[src/rtl/led_s2p_rx.sv]
// Receiving end of the LED shift-register link: oversamples sclk/sdin/sclrn/en in
// the clk domain, rebuilds the shifted word and presents it with a valid strobe on each latch.
module led_s2p_rx #(
    parameter int unsigned DATA_BITS       = 16,
    parameter int unsigned DATA_COUNT_BITS = 5,
    parameter int unsigned DIR             = 0
) (
    input  logic                       clk,
    input  logic                       rst,
    input  logic                       sclk,
    input  logic                       sdin,
    input  logic                       sclrn,
    input  logic                       en,
    output logic [DATA_BITS-1:0]       PData,
    output logic                       valid,
    output logic                       frame_err,
    output logic                       busy,
    output logic [DATA_COUNT_BITS-1:0] bit_cnt
);

    localparam logic [DATA_COUNT_BITS-1:0] CNT_FULL = DATA_COUNT_BITS'(DATA_BITS);
    localparam logic [DATA_COUNT_BITS-1:0] CNT_SAT  = DATA_COUNT_BITS'(DATA_BITS + 1);

    typedef enum logic [1:0] {
        IDLE  = 2'd0,
        RECV  = 2'd1,
        LATCH = 2'd2
    } state_t;

    state_t               state;
    logic [1:0]           sclk_sy, sdin_sy, sclrn_sy, en_sy;
    logic                 sclk_d, en_d;
    logic [DATA_BITS-1:0] sr, sr_shift;
    logic                 sclk_s, sdin_s, sclrn_s, en_s;
    logic                 sclk_rise, en_rise;

    assign sclk_s    = sclk_sy[1];
    assign sdin_s    = sdin_sy[1];
    assign sclrn_s   = sclrn_sy[1];
    assign en_s      = en_sy[1];
    // Shift clock edges are ignored while the latch strobe is held high
    assign sclk_rise = sclk_s & ~sclk_d & ~en_s;
    assign en_rise   = en_s & ~en_d;

    // Next shift-register value for the configured bit order
    always_comb begin
        sr_shift = sr;
        if (DIR == 0) begin
            sr_shift = {sr[DATA_BITS-2:0], sdin_s};
        end else begin
            sr_shift = {sdin_s, sr[DATA_BITS-1:1]};
        end
    end

    always_ff @(posedge clk or posedge rst) begin
        if (rst) begin
            sclk_sy   <= '0;
            sdin_sy   <= '0;
            sclrn_sy  <= '0;
            en_sy     <= '0;
            sclk_d    <= 1'b0;
            en_d      <= 1'b0;
            state     <= IDLE;
            sr        <= '0;
            bit_cnt   <= '0;
            PData     <= '0;
            valid     <= 1'b0;
            frame_err <= 1'b0;
            busy      <= 1'b0;
        end else begin
            sclk_sy  <= {sclk_sy[0], sclk};
            sdin_sy  <= {sdin_sy[0], sdin};
            sclrn_sy <= {sclrn_sy[0], sclrn};
            en_sy    <= {en_sy[0], en};
            sclk_d   <= sclk_s;
            en_d     <= en_s;
            valid    <= 1'b0;

            if (!sclrn_s) begin
                sr      <= '0;
                bit_cnt <= '0;
                state   <= IDLE;
                busy    <= 1'b0;
            end else if (en_rise && state != LATCH) begin
                state <= LATCH;
                busy  <= 1'b0;
            end else begin
                case (state)
                    IDLE: begin
                        if (sclk_rise) begin
                            sr      <= sr_shift;
                            bit_cnt <= DATA_COUNT_BITS'(1);
                            state   <= RECV;
                            busy    <= 1'b1;
                        end
                    end
                    RECV: begin
                        if (sclk_rise) begin
                            sr <= sr_shift;
                            if (bit_cnt != CNT_SAT) begin
                                bit_cnt <= bit_cnt + DATA_COUNT_BITS'(1);
                            end
                        end
                    end
                    LATCH: begin
                        PData     <= sr;
                        valid     <= 1'b1;
                        frame_err <= (bit_cnt != CNT_FULL);
                        sr        <= '0;
                        bit_cnt   <= '0;
                        state     <= IDLE;
                        busy      <= 1'b0;
                    end
                    default: begin
                        state <= IDLE;
                        busy  <= 1'b0;
                    end
                endcase
            end
        end
    end

endmodule

[config.mk]
export PLATFORM = ihp-sg13g2
export DESIGN_NAME = led_s2p_rx
export DESIGN_NICKNAME = d
export VERILOG_FILES = /design/src/rtl/led_s2p_rx.sv
export SDC_FILE = /design/constraint.sdc
export NUM_CORES = 1
export LEC_CHECK = 0
export ABC_CLOCK_PERIOD_IN_PS = 1300
export BUFFER_PORTS_ARGS = -buffer_cell sg13g2_buf_2
export CORE_MARGIN = 20
export CORE_UTILIZATION = 45
export DETAILED_ROUTE_END_ITERATION = 7
export GPL_ROUTABILITY_DRIVEN = 0
export PLACE_DENSITY = 0.71
export SETUP_SLACK_MARGIN = 0.02
export SLEW_MARGIN = 25
export SYNTH_ARGS = -nofsm -noshare
export SYNTH_HDL_FRONTEND = slang
export SYNTH_SLANG_ARGS = --single-unit
[constraint.sdc]
create_clock -name clk -period 1.3 [get_ports clk]
set_input_delay 0.13 -clock clk [delete_from_list [all_inputs] [get_ports clk]]
set_output_delay 0.13 -clock clk [all_outputs]
set_load 0.05 [all_outputs]
After elaboration in Yosys (flattened, before gate mapping) --
Index checks and enable logic that the tools add are counted. W data, S select, Z words.
Operators by class: shift-type cells 0, $mul 0, bitwise gates (word level) 7, divide/modulo/power cells 0, $lt $le $gt $ge 0, muxes and demuxes 21, reduce and logical (&&, ||, !) cells 7, equal/unequal tests 14, add/sub/neg operators 1
Operator list (count):
- $mux W16 | 3
- $pmux W16 S2 | 1
- $mux W5 | 5
- $pmux W5 S3 | 1
- $ne A3 B3 Y1 const B | 4
- $ne A5 B5 Y1 const B | 2
- $mux W1 | 6
- $mux W2 | 3
- $ne A3 B2 Y1 const B | 2
- $reduce_and A3 Y1 | 2
- $add A5 B1 Y5 const B | 1
- $reduce_and A5 Y1 | 1
- $ne A2 B2 Y1 const B | 2
- $ne A4 B1 Y1 const B | 1
- $ne A4 B4 Y1 const B | 1
- $not A1 Y1 | 4
- $pmux W2 S2 | 1
- $and A1 B1 Y1 | 3
- $eq A2 B1 Y1 const B | 1
- $eq A2 B2 Y1 const B | 1
- $logic_not A2 Y1 | 1
- $pmux W1 S2 | 1
- $reduce_and A2 Y1 | 1
- $reduce_or A2 Y1 | 1
- $logic_and A1 B1 Y1 | 1
Word-level totals: memories 0, bits in read-only memories 0, word-level logic and storage cells 63, output and inout port bits 24, input bits 6, flip-flop bits (word level) 52, bits in writable memories 0, bits in latches 0

Logic depth before layout (Yosys ltp) --
Gate-level depths: netlist of the first run.
depth in word-level cells 7, depth in mapped cells 6, depth with buffers taken out 4

Worst setup path after synthesis of the first run --
No wires, ideal clock.
path kind flip-flop to flip-flop, from reg bit_cnt[4], to reg bit_cnt[0], cell stages (with the launch flop) 5, arrival time 877 ps, setup slack 304 ps, required time 1181 ps, period minus slack after synthesis 996 ps, library setup time 119 ps, buffers on the path 0, cells stage by stage dfrbpq_1 -> nor2b_1 -> nand4_1 -> nor2b_2 -> mux2_1
On the way: cells in the longest elaborated chain, start to end 3
RTL lines:
- start: declaration | line 18 | output logic [DATA_COUNT_BITS-1:0] bit_cnt
- start signal: assignment | line 101 | bit_cnt <= bit_cnt + DATA_COUNT_BITS'(1);
- $ne A5 B5 Y1 | line 100 | if (bit_cnt != CNT_SAT) begin
- $ne A3 B3 Y1 (no line)
- $reduce_and A5 Y1 (no line)
Every way passes these cells. A chain may end at the register's enable or synchronous reset.

Final worst setup path of the first run --
from reg state[1], to reg sr[10]
On the way: cells in the longest elaborated chain, start to end 5, elaborated cells between the ends (all ways) 13, classes of those cells eq/ne: 6; mux: 3; reduce/logical: 4
RTL lines:
- start: declaration | line 30 | state_t state;
- start signal: assignment | line 63 | state <= IDLE;
- start signal: assignment | line 82 | state <= IDLE;
- start signal: assignment | line 85 | state <= LATCH;
- $eq A2 B1 Y1 or $logic_not A2 Y1 (tied branches) | line 88 | case (state)
- $reduce_or A2 Y1 (no line)
- $pmux W16 S2 | line 88
- $mux W16 | line 84 | end else if (en_rise && state != LATCH) begin
- $mux W16 | line 79 | if (!sclrn_s) begin
- end signal: assignment | line 91 | sr <= sr_shift;
- end signal: assignment | line 99 | sr <= sr_shift;
- end: declaration | line 33 | logic [DATA_BITS-1:0] sr, sr_shift;
Parallel ways exist; a longest one is shown, timed or not. The select of a mux whose other input is x is not followed.

==> run_results.csv, run 1 <==
group,metric,value,unit
hold_path,hold_end,"sclk_sy[1]",
detailed_routing,wire_per_inst,22.15,um
power,p_switching,0.4712,mW
synthesis,yosys.area.top_type,"dfrbpq_1",
sta,fin_crit_sh,88.83,%
setup_path,path_class,"reg -> reg",
hold_path,hp-start,"sclk_sy[0]",
global_routing,grt_use_total,4.349,%
cts,cts_num_sinks,51,
setup_path,critPathBufInv,1,
die,rows,23,
sta,slew_headroom,86.83,%
synthesis,yosys-top-cells-count,"dfrbpq_1 (51), nand2_1 (36), mux2_1 (18)",
sta,setup_tns,0,ns
global_routing,grt_pass1_vias,1349,
synthesis,ys_types,20,
setup_path,worstPathArrival,1.26,ns
detailed_routing,routed_wl,5.138,mm
setup_path,cp_slowest_cell,"a22oi_1",
synthesis,netlist_area,3776,um2
placement,hpwl,3.822,mm
setup_path,critPathMaxStageDelay,0.29,ns
setup_path,r2r_slack,0.15,ns
cts,cts_buffers,9,
sta,fmax,866.0,MHz
setup_path,crit_chain,"nand2b_2 -> a22oi_1 -> buf_1 -> nand2_1 -> o21ai_1",
setup_path,r2r_cells,5,
final_layout,area_growth,13.41,%
global_routing,antenna_found_initial,0,
die,die-area,17320,um2
power,seq_power_share,73.6,%
global_routing,grt_pass1_wl,8.251,mm
sta,hold_viol,0,
cts,cts_tree,"done",
final_layout,num_antenna_cells,0,
cts,cts_max_level,3,
setup_path,crit_path_end_kind,"flop",
final_layout,fill_cells,432,
cts,cts-root-buf,"buf_4",
sta,finalSetupViolations,0,
synthesis,synth_seq_area_share,66.17,%
die,core-area,7929,um2
run_status,outcome,"completed",
die,num_tap_cells,0,
sta,period_minus_slack,1.155,ns
setup_path,r2r_start,"state[1]",
sta,skew,0.005675,ns
sta,tightest_slew,0.3302,ns
power,p_int,2.497,mW
global_routing,grt_max_degree,9,
die,start_util,47.62,%
power,ir_worst_vdd,5888,uV
sta,final_max_slew_viol_count,0,
detailed_routing,vias,1352,
power,p_comb_share,6.3,%
detailed_routing,routed_via_density,5.828,
job,maxCapViolCount,0,
setup_path,crit_fanout,8,
power,leakage,249.7,nW
placement,io_buffer_count,29,
synthesis,yosysWarnings,1,
sta,drv_fanout,0,
global_routing,overflow,0,
hold_path,hp-class,"reg -> reg",
synthesis,avgSynthCellArea,21.83,um2
die,die_w,131.6,um
cts,clk_latency,0.23,ns
synthesis,synth_most_common_cell,"dfrbpq_1",
power,p_sw_share,15.87,%
detailed_routing,drc,0,
cts,cts_max_path_buffers,2,
final_layout,drive_gt1_share,20.26,%
synthesis,synth_cells,173,
final_layout,nets,235,
synthesis,ys_ff_latch,51,
detailed_routing,final_antenna_net_count,0,
hold_path,hold_path_depth,0,
power,finalPower,2.969,mW
power,power_density,693.3,nW/um2
setup_path,crit_family,"compound AO/OA/AOI/OAI gates",
cts,clk_pin_slew,0.05,ns
synthesis,ys.flop_type,"dfrbpq_1",
setup_path,timing.rr.end,"sr[10]",
sta,rsz0062_at_grt,"false",
setup_path,start_kind,"flop",
sta,hold-worst-slack,0.1970,ns
setup_path,cp_data_required_time,1.41,ns
detailed_routing,firstDrtPassIters,4,
detailed_routing,drt_iter0_markers,95,
synthesis,synth_top_area_share,66.17,%
synthesis,synthTopCellsByArea,"dfrbpq_1 (66%), mux2_1 (8.7%), nand2_1 (6.9%)",
die,ios,30,
synthesis,synth.net_count,179,
die,die_h,131.6,um
power,p_clk_share,20.1,%
worst reg2reg max path, delay by kind of cell (launching register included):
kind,cells,stage delay (ns)
AO/OA/AOI/OAI,2,0.33
flip-flops,1,0.22
buffers and inverters,1,0.24
AND/OR/NAND/NOR,2,0.24
state kept, by name, indices dropped and copies added (netlist names), 2 cells and up:
name      cells
sclrn_sy      2
PData        16
sclk_sy       2
bit_cnt       5
sr           16
en_sy         2
sdin_sy       2
what timing repair did:
action                                 in CTS  in global routing
resized for setup                           0                  0
endpoints found under the hold margin       4                  0
hold buffers                                4                  0
setup buffers                               0                  0
layer usage:
layer	global-route usage, %	up-vias	wire (um)	share of wire, %
Metal1	-	737	-	-
Metal2	11.42	591	2821	55
Metal3	6.598	24	2236	44
Metal4	0	0	79	1.5
Metal5	0	-	0	0
per-stage QoR:
stage          util, %  cell area [um2]  worst slack [ns]  std cells
2_1_floorplan        -             3776           0.06978        173
3_3_place_gp     51.19             4059            0.2556        214
3_5_place_dp     51.19             4059            0.1799        214
4_1_cts          54.00             4282            0.1435        232
5_1_grt          54.00             4282           0.04020        232
6_report         54.00             4282            0.1452        232
placed cells by master, fill, tap and decap left out, types with 4 or more instances in the layout:
cell type | synthesis | layout
inv_1 | 9 | 14
nor2_1 | 7 | 7
buf_4 | 1 | 9
dfrbpq_1 | 51 | 51
dlygate4sd3_1 | 0 | 4
nand3_1 | 4 | 4
buf_1 | 0 | 14
o21ai_1 | 16 | 16
a22oi_1 | 6 | 6
mux2_1 | 18 | 18
nand2_1 | 36 | 36
buf_2 | 1 | 33
logic make-up after synthesis:
logic type             count (synthesis)  share of synthesized area (%)
AND/OR/NAND/NOR                       63                          13.84
flip-flops                            51                          66.17
AO/OA/AOI/OAI                         25                          6.289
multiplexers                          18                          8.650
buffers and inverters                 16                          5.046
worst max-delay path by stage:
stage	cells after the start	from	end	slack (ns)
6_report	5	state[1]	sr[10]	0.15
5_1_grt	5	state[1]	sr[12]	0.04
4_1_cts	5	state[1]	sr[10]	0.14
3_5_place_dp	5	state[1]	sr[10]	0.18
3_3_place_gp	5	state[1]	sr[9]	0.26
2_1_floorplan	1	rst	PData[0]	0.07
power by group through the flow:
stage	Clock [mW]	Sequential, mW	Combinational, mW
after floorplan	0	2.26	0.0986
after global placement	0	2.21	0.179
after detailed placement	0	2.21	0.182
after CTS	0.619	2.18	0.190
after global routing	0.680	2.19	0.203
final	0.597	2.18	0.187
final cells by class:
class	instances	area [um2]	share of cell area [%]
flip-flops and latches	51	2498	58.35
repair buffers	52	489.9	11.44
clock buffers	9	130.6	3.051
multi-input cells	106	1087	25.38
clock inverters	5	27.22	0.6356
inverters	9	48.99	1.144
Power figures use the tool's default switching activity.
==> run 2, diff against run 1 <==
--- a/config.mk
+++ b/config.mk
@@ -9,9 +9,10 @@
 export BUFFER_PORTS_ARGS = -buffer_cell sg13g2_buf_2
 export CORE_MARGIN = 20
 export CORE_UTILIZATION = 45
+export CTS_CLUSTER_DIAMETER = 150
 export DETAILED_ROUTE_END_ITERATION = 7
 export GPL_ROUTABILITY_DRIVEN = 0
-export PLACE_DENSITY = 0.71
+export PLACE_DENSITY = 0.73
 export SETUP_SLACK_MARGIN = 0.02
 export SLEW_MARGIN = 25
 export SYNTH_ARGS = -nofsm -noshare
==> run_results.csv, run 2 (synthesized netlist as in run 1, its figures left out) <==
group,metric,value,unit
detailed_routing,dr_wl_metal4,9,um
power,p_comb_share,6.3,%
sta,fmax,932.8,MHz
detailed_routing,firstDrtPassIters,4,
cts,cts_num_sinks,51,
hold_path,hp-class,"reg -> reg",
setup_path,worstPathArrival,1.17,ns
cts,clk_pin_slew,0.05,ns
detailed_routing,routed_via_density,5.515,
die,die_h,131.6,um
detailed_routing,wl_metal2,2.790,mm
cts,cts-root-buf,"buf_4",
cts,cts_max_path_buffers,2,
cts,postCtsHoldBufs,4,
setup_path,crit_path_end_kind,"flop",
detailed_routing,wl_metal3,2.222,mm
sta,rsz0062_at_grt,"false",
final_layout,top_regs,"PData x16, sr x16, bit_cnt x5",
die,ios,30,
global_routing,grt_use_total,4.291,%
sta,skew,0.003687,ns
placement,hpwl,3.827,mm
final_layout,layout_commonest_cell,"dfrbpq_1",
sta,hold_viol,0,
job,maxCapViolCount,0,
cts,cts_max_level,3,
cts,cts.repair.resized,0,
power,p_clk_share,19.7,%
power,p_int,2.497,mW
die,die-area,17320,um2
global_routing,grt_pass1_wl,8.136,mm
sta,drv_fanout,0,
final_layout,num_antenna_cells,0,
cts,cts_setup_buffers,0,
placement,io_buffer_count,29,
detailed_routing,top_layer,"Metal4",
sta,tightest_slew,0.2357,ns
setup_path,crit_fanout,8,
global_routing,antenna_found_initial,0,
detailed_routing,routed_wl,5.022,mm
setup_path,cp_data_required_time,1.40,ns
sta,finalSetupViolations,0,
die,die_w,131.6,um
final_layout,nets,236,
die,num_tap_cells,0,
detailed_routing,drc,0,
setup_path,start_kind,"flop",
cts,cts_buffers,9,
power,p_sw_share,15.50,%
global_routing,grt_pass1_vias,1378,
power,leakage,253.5,nW
run_status,outcome,"completed",
die,start_util,47.62,%
power,finalPower,2.956,mW
global_routing,overflow,0,
sta,final_max_slew_viol_count,0,
final_layout,drive_gt1_share,18.88,%
sta,period_minus_slack,1.072,ns
detailed_routing,vias,1285,
power,ir_worst_vdd,4237,uV
setup_path,path_class,"reg -> reg",
detailed_routing,final_antenna_net_count,0,
detailed_routing,wire_per_inst,21.55,um
sta,setup_tns,0,ns
final_layout,fill_cells,412,
cts,clk_latency,0.23,ns
power,p_switching,0.4580,mW
detailed_routing,drt_iter0_markers,26,
die,rows,23,
final_layout,area_growth,13.46,%
power,seq_power_share,74.0,%
power,power_density,689.9,nW/um2
cts,cts_tree,"done",
sta,fin_crit_sh,82.46,%
global_routing,grt_max_degree,9,
sta,slew_headroom,90.60,%
final_layout,final_cell_mix,"dfrbpq_1 (51), nand2_1 (36), buf_2 (30), mux2_1 (18), buf_1 (18)",
sta,hold-worst-slack,0.1932,ns
die,core-area,7929,um2
[run 2: cell types whose count changed in the layout (fill, tap and decap cells not counted), sizes merged]
cell,delta
buf,+1
[run 2: metrics by stage]
stage / instances / area, um2 / util [%] / setup slack, ns
CTS: 233 / 4284 / 54.03 / 0.2197
floorplan: 173 / 3776 / - / 0.06978
detailed placement: 215 / 4061 / 51.21 / 0.2335
global route: 233 / 4284 / 54.03 / 0.1129
finish: 233 / 4284 / 54.03 / 0.2280
global placement: 215 / 4061 / 51.21 / 0.2895
[run 2: area by class of cell]
type | count | area (um2) | share of cell area, %
clock buffers | 9 | 130.6 | 3.050
clock inverters | 5 | 27.22 | 0.6353
inverters | 9 | 48.99 | 1.144
multi-input cells | 106 | 1087 | 25.37
flip-flops and latches | 51 | 2498 | 58.32
repair buffers | 53 | 491.7 | 11.48
[run 2: path summary, 6_finish.rpt]
| kind | from | to | slack, ns | cells after the start |
|---|---|---|---|---|
| min | sdin_sy[0] | sdin_sy[1] | 0.19 | 0 |
| max reg2reg | state[1] | sr[13] | 0.23 | 6 |
| max in group asynchronous | rst | PData[12] | 0.74 | 4 |
| min reg2reg | sdin_sy[0] | sdin_sy[1] | 0.19 | 0 |
| min in group asynchronous | rst | sclk_d | 0.20 | 2 |
| max | state[1] | sr[13] | 0.23 | 6 |
[run 2: metal layers]
layer	vias up	track usage [%]
Metal5	-	0
Metal1	740	-
Metal2	541	10.55
Metal3	4	7.044
Metal4	0	0
[run 2: power by group through the flow]
stage	clock network, mW	registers (mW)	logic [mW]
CTS	0.604	2.19	0.188
floorplan	0	2.26	0.0986
global placement	0	2.21	0.179
finish	0.584	2.19	0.185
global route	0.659	2.19	0.201
detailed placement	0	2.22	0.181
[run 2: worst max-delay path, cell delays in order (launching register included)]
cell and delay (ns):
dfrbpq_1 0.22, nand2b_2 0.14, a22oi_1 0.11, buf_1 0.16, buf_1 0.18, nand2_1 0.09
o21ai_1 0.05
==> run 3, diff against run 2 <==
--- a/config.mk
+++ b/config.mk
@@ -5,7 +5,8 @@
 export SDC_FILE = /design/constraint.sdc
 export NUM_CORES = 1
 export LEC_CHECK = 0
-export ABC_CLOCK_PERIOD_IN_PS = 1300
+export ABC_AREA = 1
+export ABC_CLOCK_PERIOD_IN_PS = 1050
 export BUFFER_PORTS_ARGS = -buffer_cell sg13g2_buf_2
 export CORE_MARGIN = 20
 export CORE_UTILIZATION = 45
==> constraint.sdc (replaced) <==
create_clock -name clk -period 1.05 [get_ports clk]
set_input_delay 0.105 -clock clk [delete_from_list [all_inputs] [get_ports clk]]
set_output_delay 0.105 -clock clk [all_outputs]
set_load 0.05 [all_outputs]
==> run_results.csv, run 3 <==
group,metric,value,unit
run_status,outcome,"completed",
die,rows,23,
cts,cts_buffers,9,
synthesis,yosys-top-cells-count,"dfrbpq_1 (51), nand2_1 (36), o21ai_1 (33)",
synthesis,synth_seq_area_share,66.27,%
synthesis,yosysWarnings,1,
synthesis,synthTopCellsByArea,"dfrbpq_1 (66%), o21ai_1 (7.9%), nand2_1 (6.9%)",
sta,period_minus_slack,0.9638,ns
final_layout,area_growth,18.62,%
final_layout,fill_cells,436,
die,die_w,131.5,um
final_layout,final_cells,272,
detailed_routing,dr_wl_metal4,155,um
placement,place_inst,251,
setup_path,crit_chain,"nor2_2 -> nand2_2 -> o21ai_1 -> buf_2 -> buf_8 -> nand3_1 -> o21ai_1",
detailed_routing,firstDrtPassIters,4,
global_routing,grt_pass1_vias,1606,
global_routing,grt_max_degree,9,
sta,drv_fanout,0,
synthesis,yosys.area.top_type,"dfrbpq_1",
setup_path,start_kind,"flop",
final_layout,final_cell_mix,"dfrbpq_1 (48), nand2_1 (36), buf_2 (36), o21ai_1 (33), inv_1 (28)",
final_layout,layout_commonest_cell,"dfrbpq_1",
sta,fmax,1038,MHz
synthesis,avgSynthCellArea,18.21,um2
power,finalPower,3.726,mW
cts,cts-root-buf,"buf_4",
detailed_routing,final_antenna_net_count,0,
hold_path,hp-class,"in -> async",
final_layout,top_regs,"PData x16, sr x16, bit_cnt x5",
cts,clk_latency,0.23,ns
cts,cts_max_level,3,
setup_path,path_depth,7,
final_layout,drive_gt1_share,25.37,%
placement,dp_slack,0.04941,ns
setup_path,cp_data_required_time,1.16,ns
setup_path,endpoint,"sr[9]",
setup_path,startpoint,"en_sy[1]",
synthesis,synth_top_area_share,66.27,%
die,start_util,47.55,%
setup_path,timing.rr.end,"sr[9]",
detailed_routing,drt_iter0_markers,84,
final_layout,stdcell_area,4473,um2
sta,slew_headroom,90.81,%
global_routing,antenna_found_initial,0,
final_layout,num_antenna_cells,0,
setup_path,worstPathArrival,1.07,ns
detailed_routing,wl_metal3,2.473,mm
setup_path,path_class,"reg -> reg",
detailed_routing,routed_via_density,5.625,
job,maxCapViolCount,0,
setup_path,r2r_start,"en_sy[1]",
global_routing,grt_pass1_wl,9.568,mm
power,ir_worst_vdd,8446,uV
sta,fin_crit_sh,91.79,%
setup_path,crit_fanout,8,
setup_path,path_common_cell,"o21ai_1",
synthesis,synth.net_count,213,
detailed_routing,routed_wl,5.777,mm
setup_path,crit_path_end_kind,"flop",
sta,hold_viol,0,
setup_path,cp_slowest_cell,"dfrbpq_2",
sta,final_max_slew_viol_count,0,
power,power_density,833.0,nW/um2
sta,hold-worst-slack,0.1426,ns
power,leakage,238.6,nW
synthesis,netlist_area,3770,um2
global_routing,overflow,0,
sta,layout_setup_ws,0.08620,ns
setup_path,crit_family,"buffers and inverters",
synthesis,ys_ff_latch,51,
synthesis,synth_cells,207,
synthesis,ys_types,19,
synthesis,synth_most_common_cell,"dfrbpq_1",
placement,io_buffer_count,29,
sta,rsz0062_at_grt,"false",
detailed_routing,drc,0,
setup_path,critPathMaxStageDelay,0.19,ns
final_layout,final_core_util,56.41,%
cts,cts_tree,"done",
cts,cts_max_path_buffers,2,
die,num_tap_cells,0,
detailed_routing,vias,1530,
detailed_routing,wl_metal2,3.148,mm
sta,tightest_slew,0.2304,ns
placement,place_area,4209,um2
sta,finalSetupViolations,0,
sta,skew,0.004632,ns
setup_path,r2r_slack,0.09,ns
final_layout,nets,275,
synthesis,ys.flop_type,"dfrbpq_1",
setup_path,critPathBufInv,2,
placement,hpwl,4.285,mm
detailed_routing,wire_per_inst,21.24,um
cts,cts_num_sinks,51,
global_routing,grt_use_total,4.983,%
die,die_h,131.5,um
die,die-area,17300,um2
sta,setup_tns,0,ns
cts,clk_pin_slew,0.05,ns
die,core-area,7929,um2
die,ios,30,
setup_path,r2r_cells,7,
==> run 3: cell count changes in the layout (fill, tap and decap cells not counted), sizes merged, moves of 2 or more <==
cell	before	now
a22oi	6	0
nor2b	5	2
mux2	18	0
o21ai	16	33
nand3	4	24
nor2	7	11
nand4	3	0
nand2b	3	0
buf	58	64
and3	2	0
nand2	36	41
inv	14	32
nor3	2	4
==> run 3: worst min path at each step <==
stage           startpoint     endpoint  slack (ns)  cells after the start
5_1_grt                rst     state[1]        0.14                      2
3_3_place_gp    sdin_sy[0]   sdin_sy[1]        0.18                      0
2_1_floorplan           en     en_sy[0]        0.14                      0
4_1_cts                rst     state[1]        0.14                      2
6_report               rst     state[1]        0.14                      2
3_5_place_dp   sclrn_sy[0]  sclrn_sy[1]        0.18                      0
==> run 3: cell type report <==
class                           count  area, um2  area share [%]
Inverter                           27      157.9           3.529
Clock inverter                      5      27.22          0.6085
Clock buffer                        9      130.6           2.921
Sequential cell                    51       2504           55.98
Multi-Input combinational cell    121       1052           23.53
Timing Repair Buffer               59      600.6           13.43
==> run 3: logic make-up after synthesis <==
| family | share of synthesized area [%] |
|---|---|
| flops | 66.27 |
| simple gates | 18.72 |
| buf+inv | 6.015 |
| compound gates | 8.999 |
==> run 3: per-layer routing <==
| layer | up-vias | track usage, % | part of all wire (%) |
|---|---|---|---|
| Metal5 | - | 0 | 0 |
| Metal2 | 667 | 13.40 | 54 |
| Metal1 | 839 | - | - |
| Metal4 | 0 | 0 | 2.7 |
| Metal3 | 24 | 7.313 | 43 |
==> run 3: what timing repair did <==
item                                    4_1_cts  5_1_grt
gates resized for setup                       0        5
setup buffers                                 0        3
endpoints found under the setup margin        0       16
hold endpoints to repair                      4        0
hold buffers                                  4        0
==> run 3: report_power, final <==
group          switching, mW  internal [mW]  total, mW
clock network          0.409          0.330      0.739
registers             0.0282           2.69       2.72
logic                  0.176         0.0926      0.269
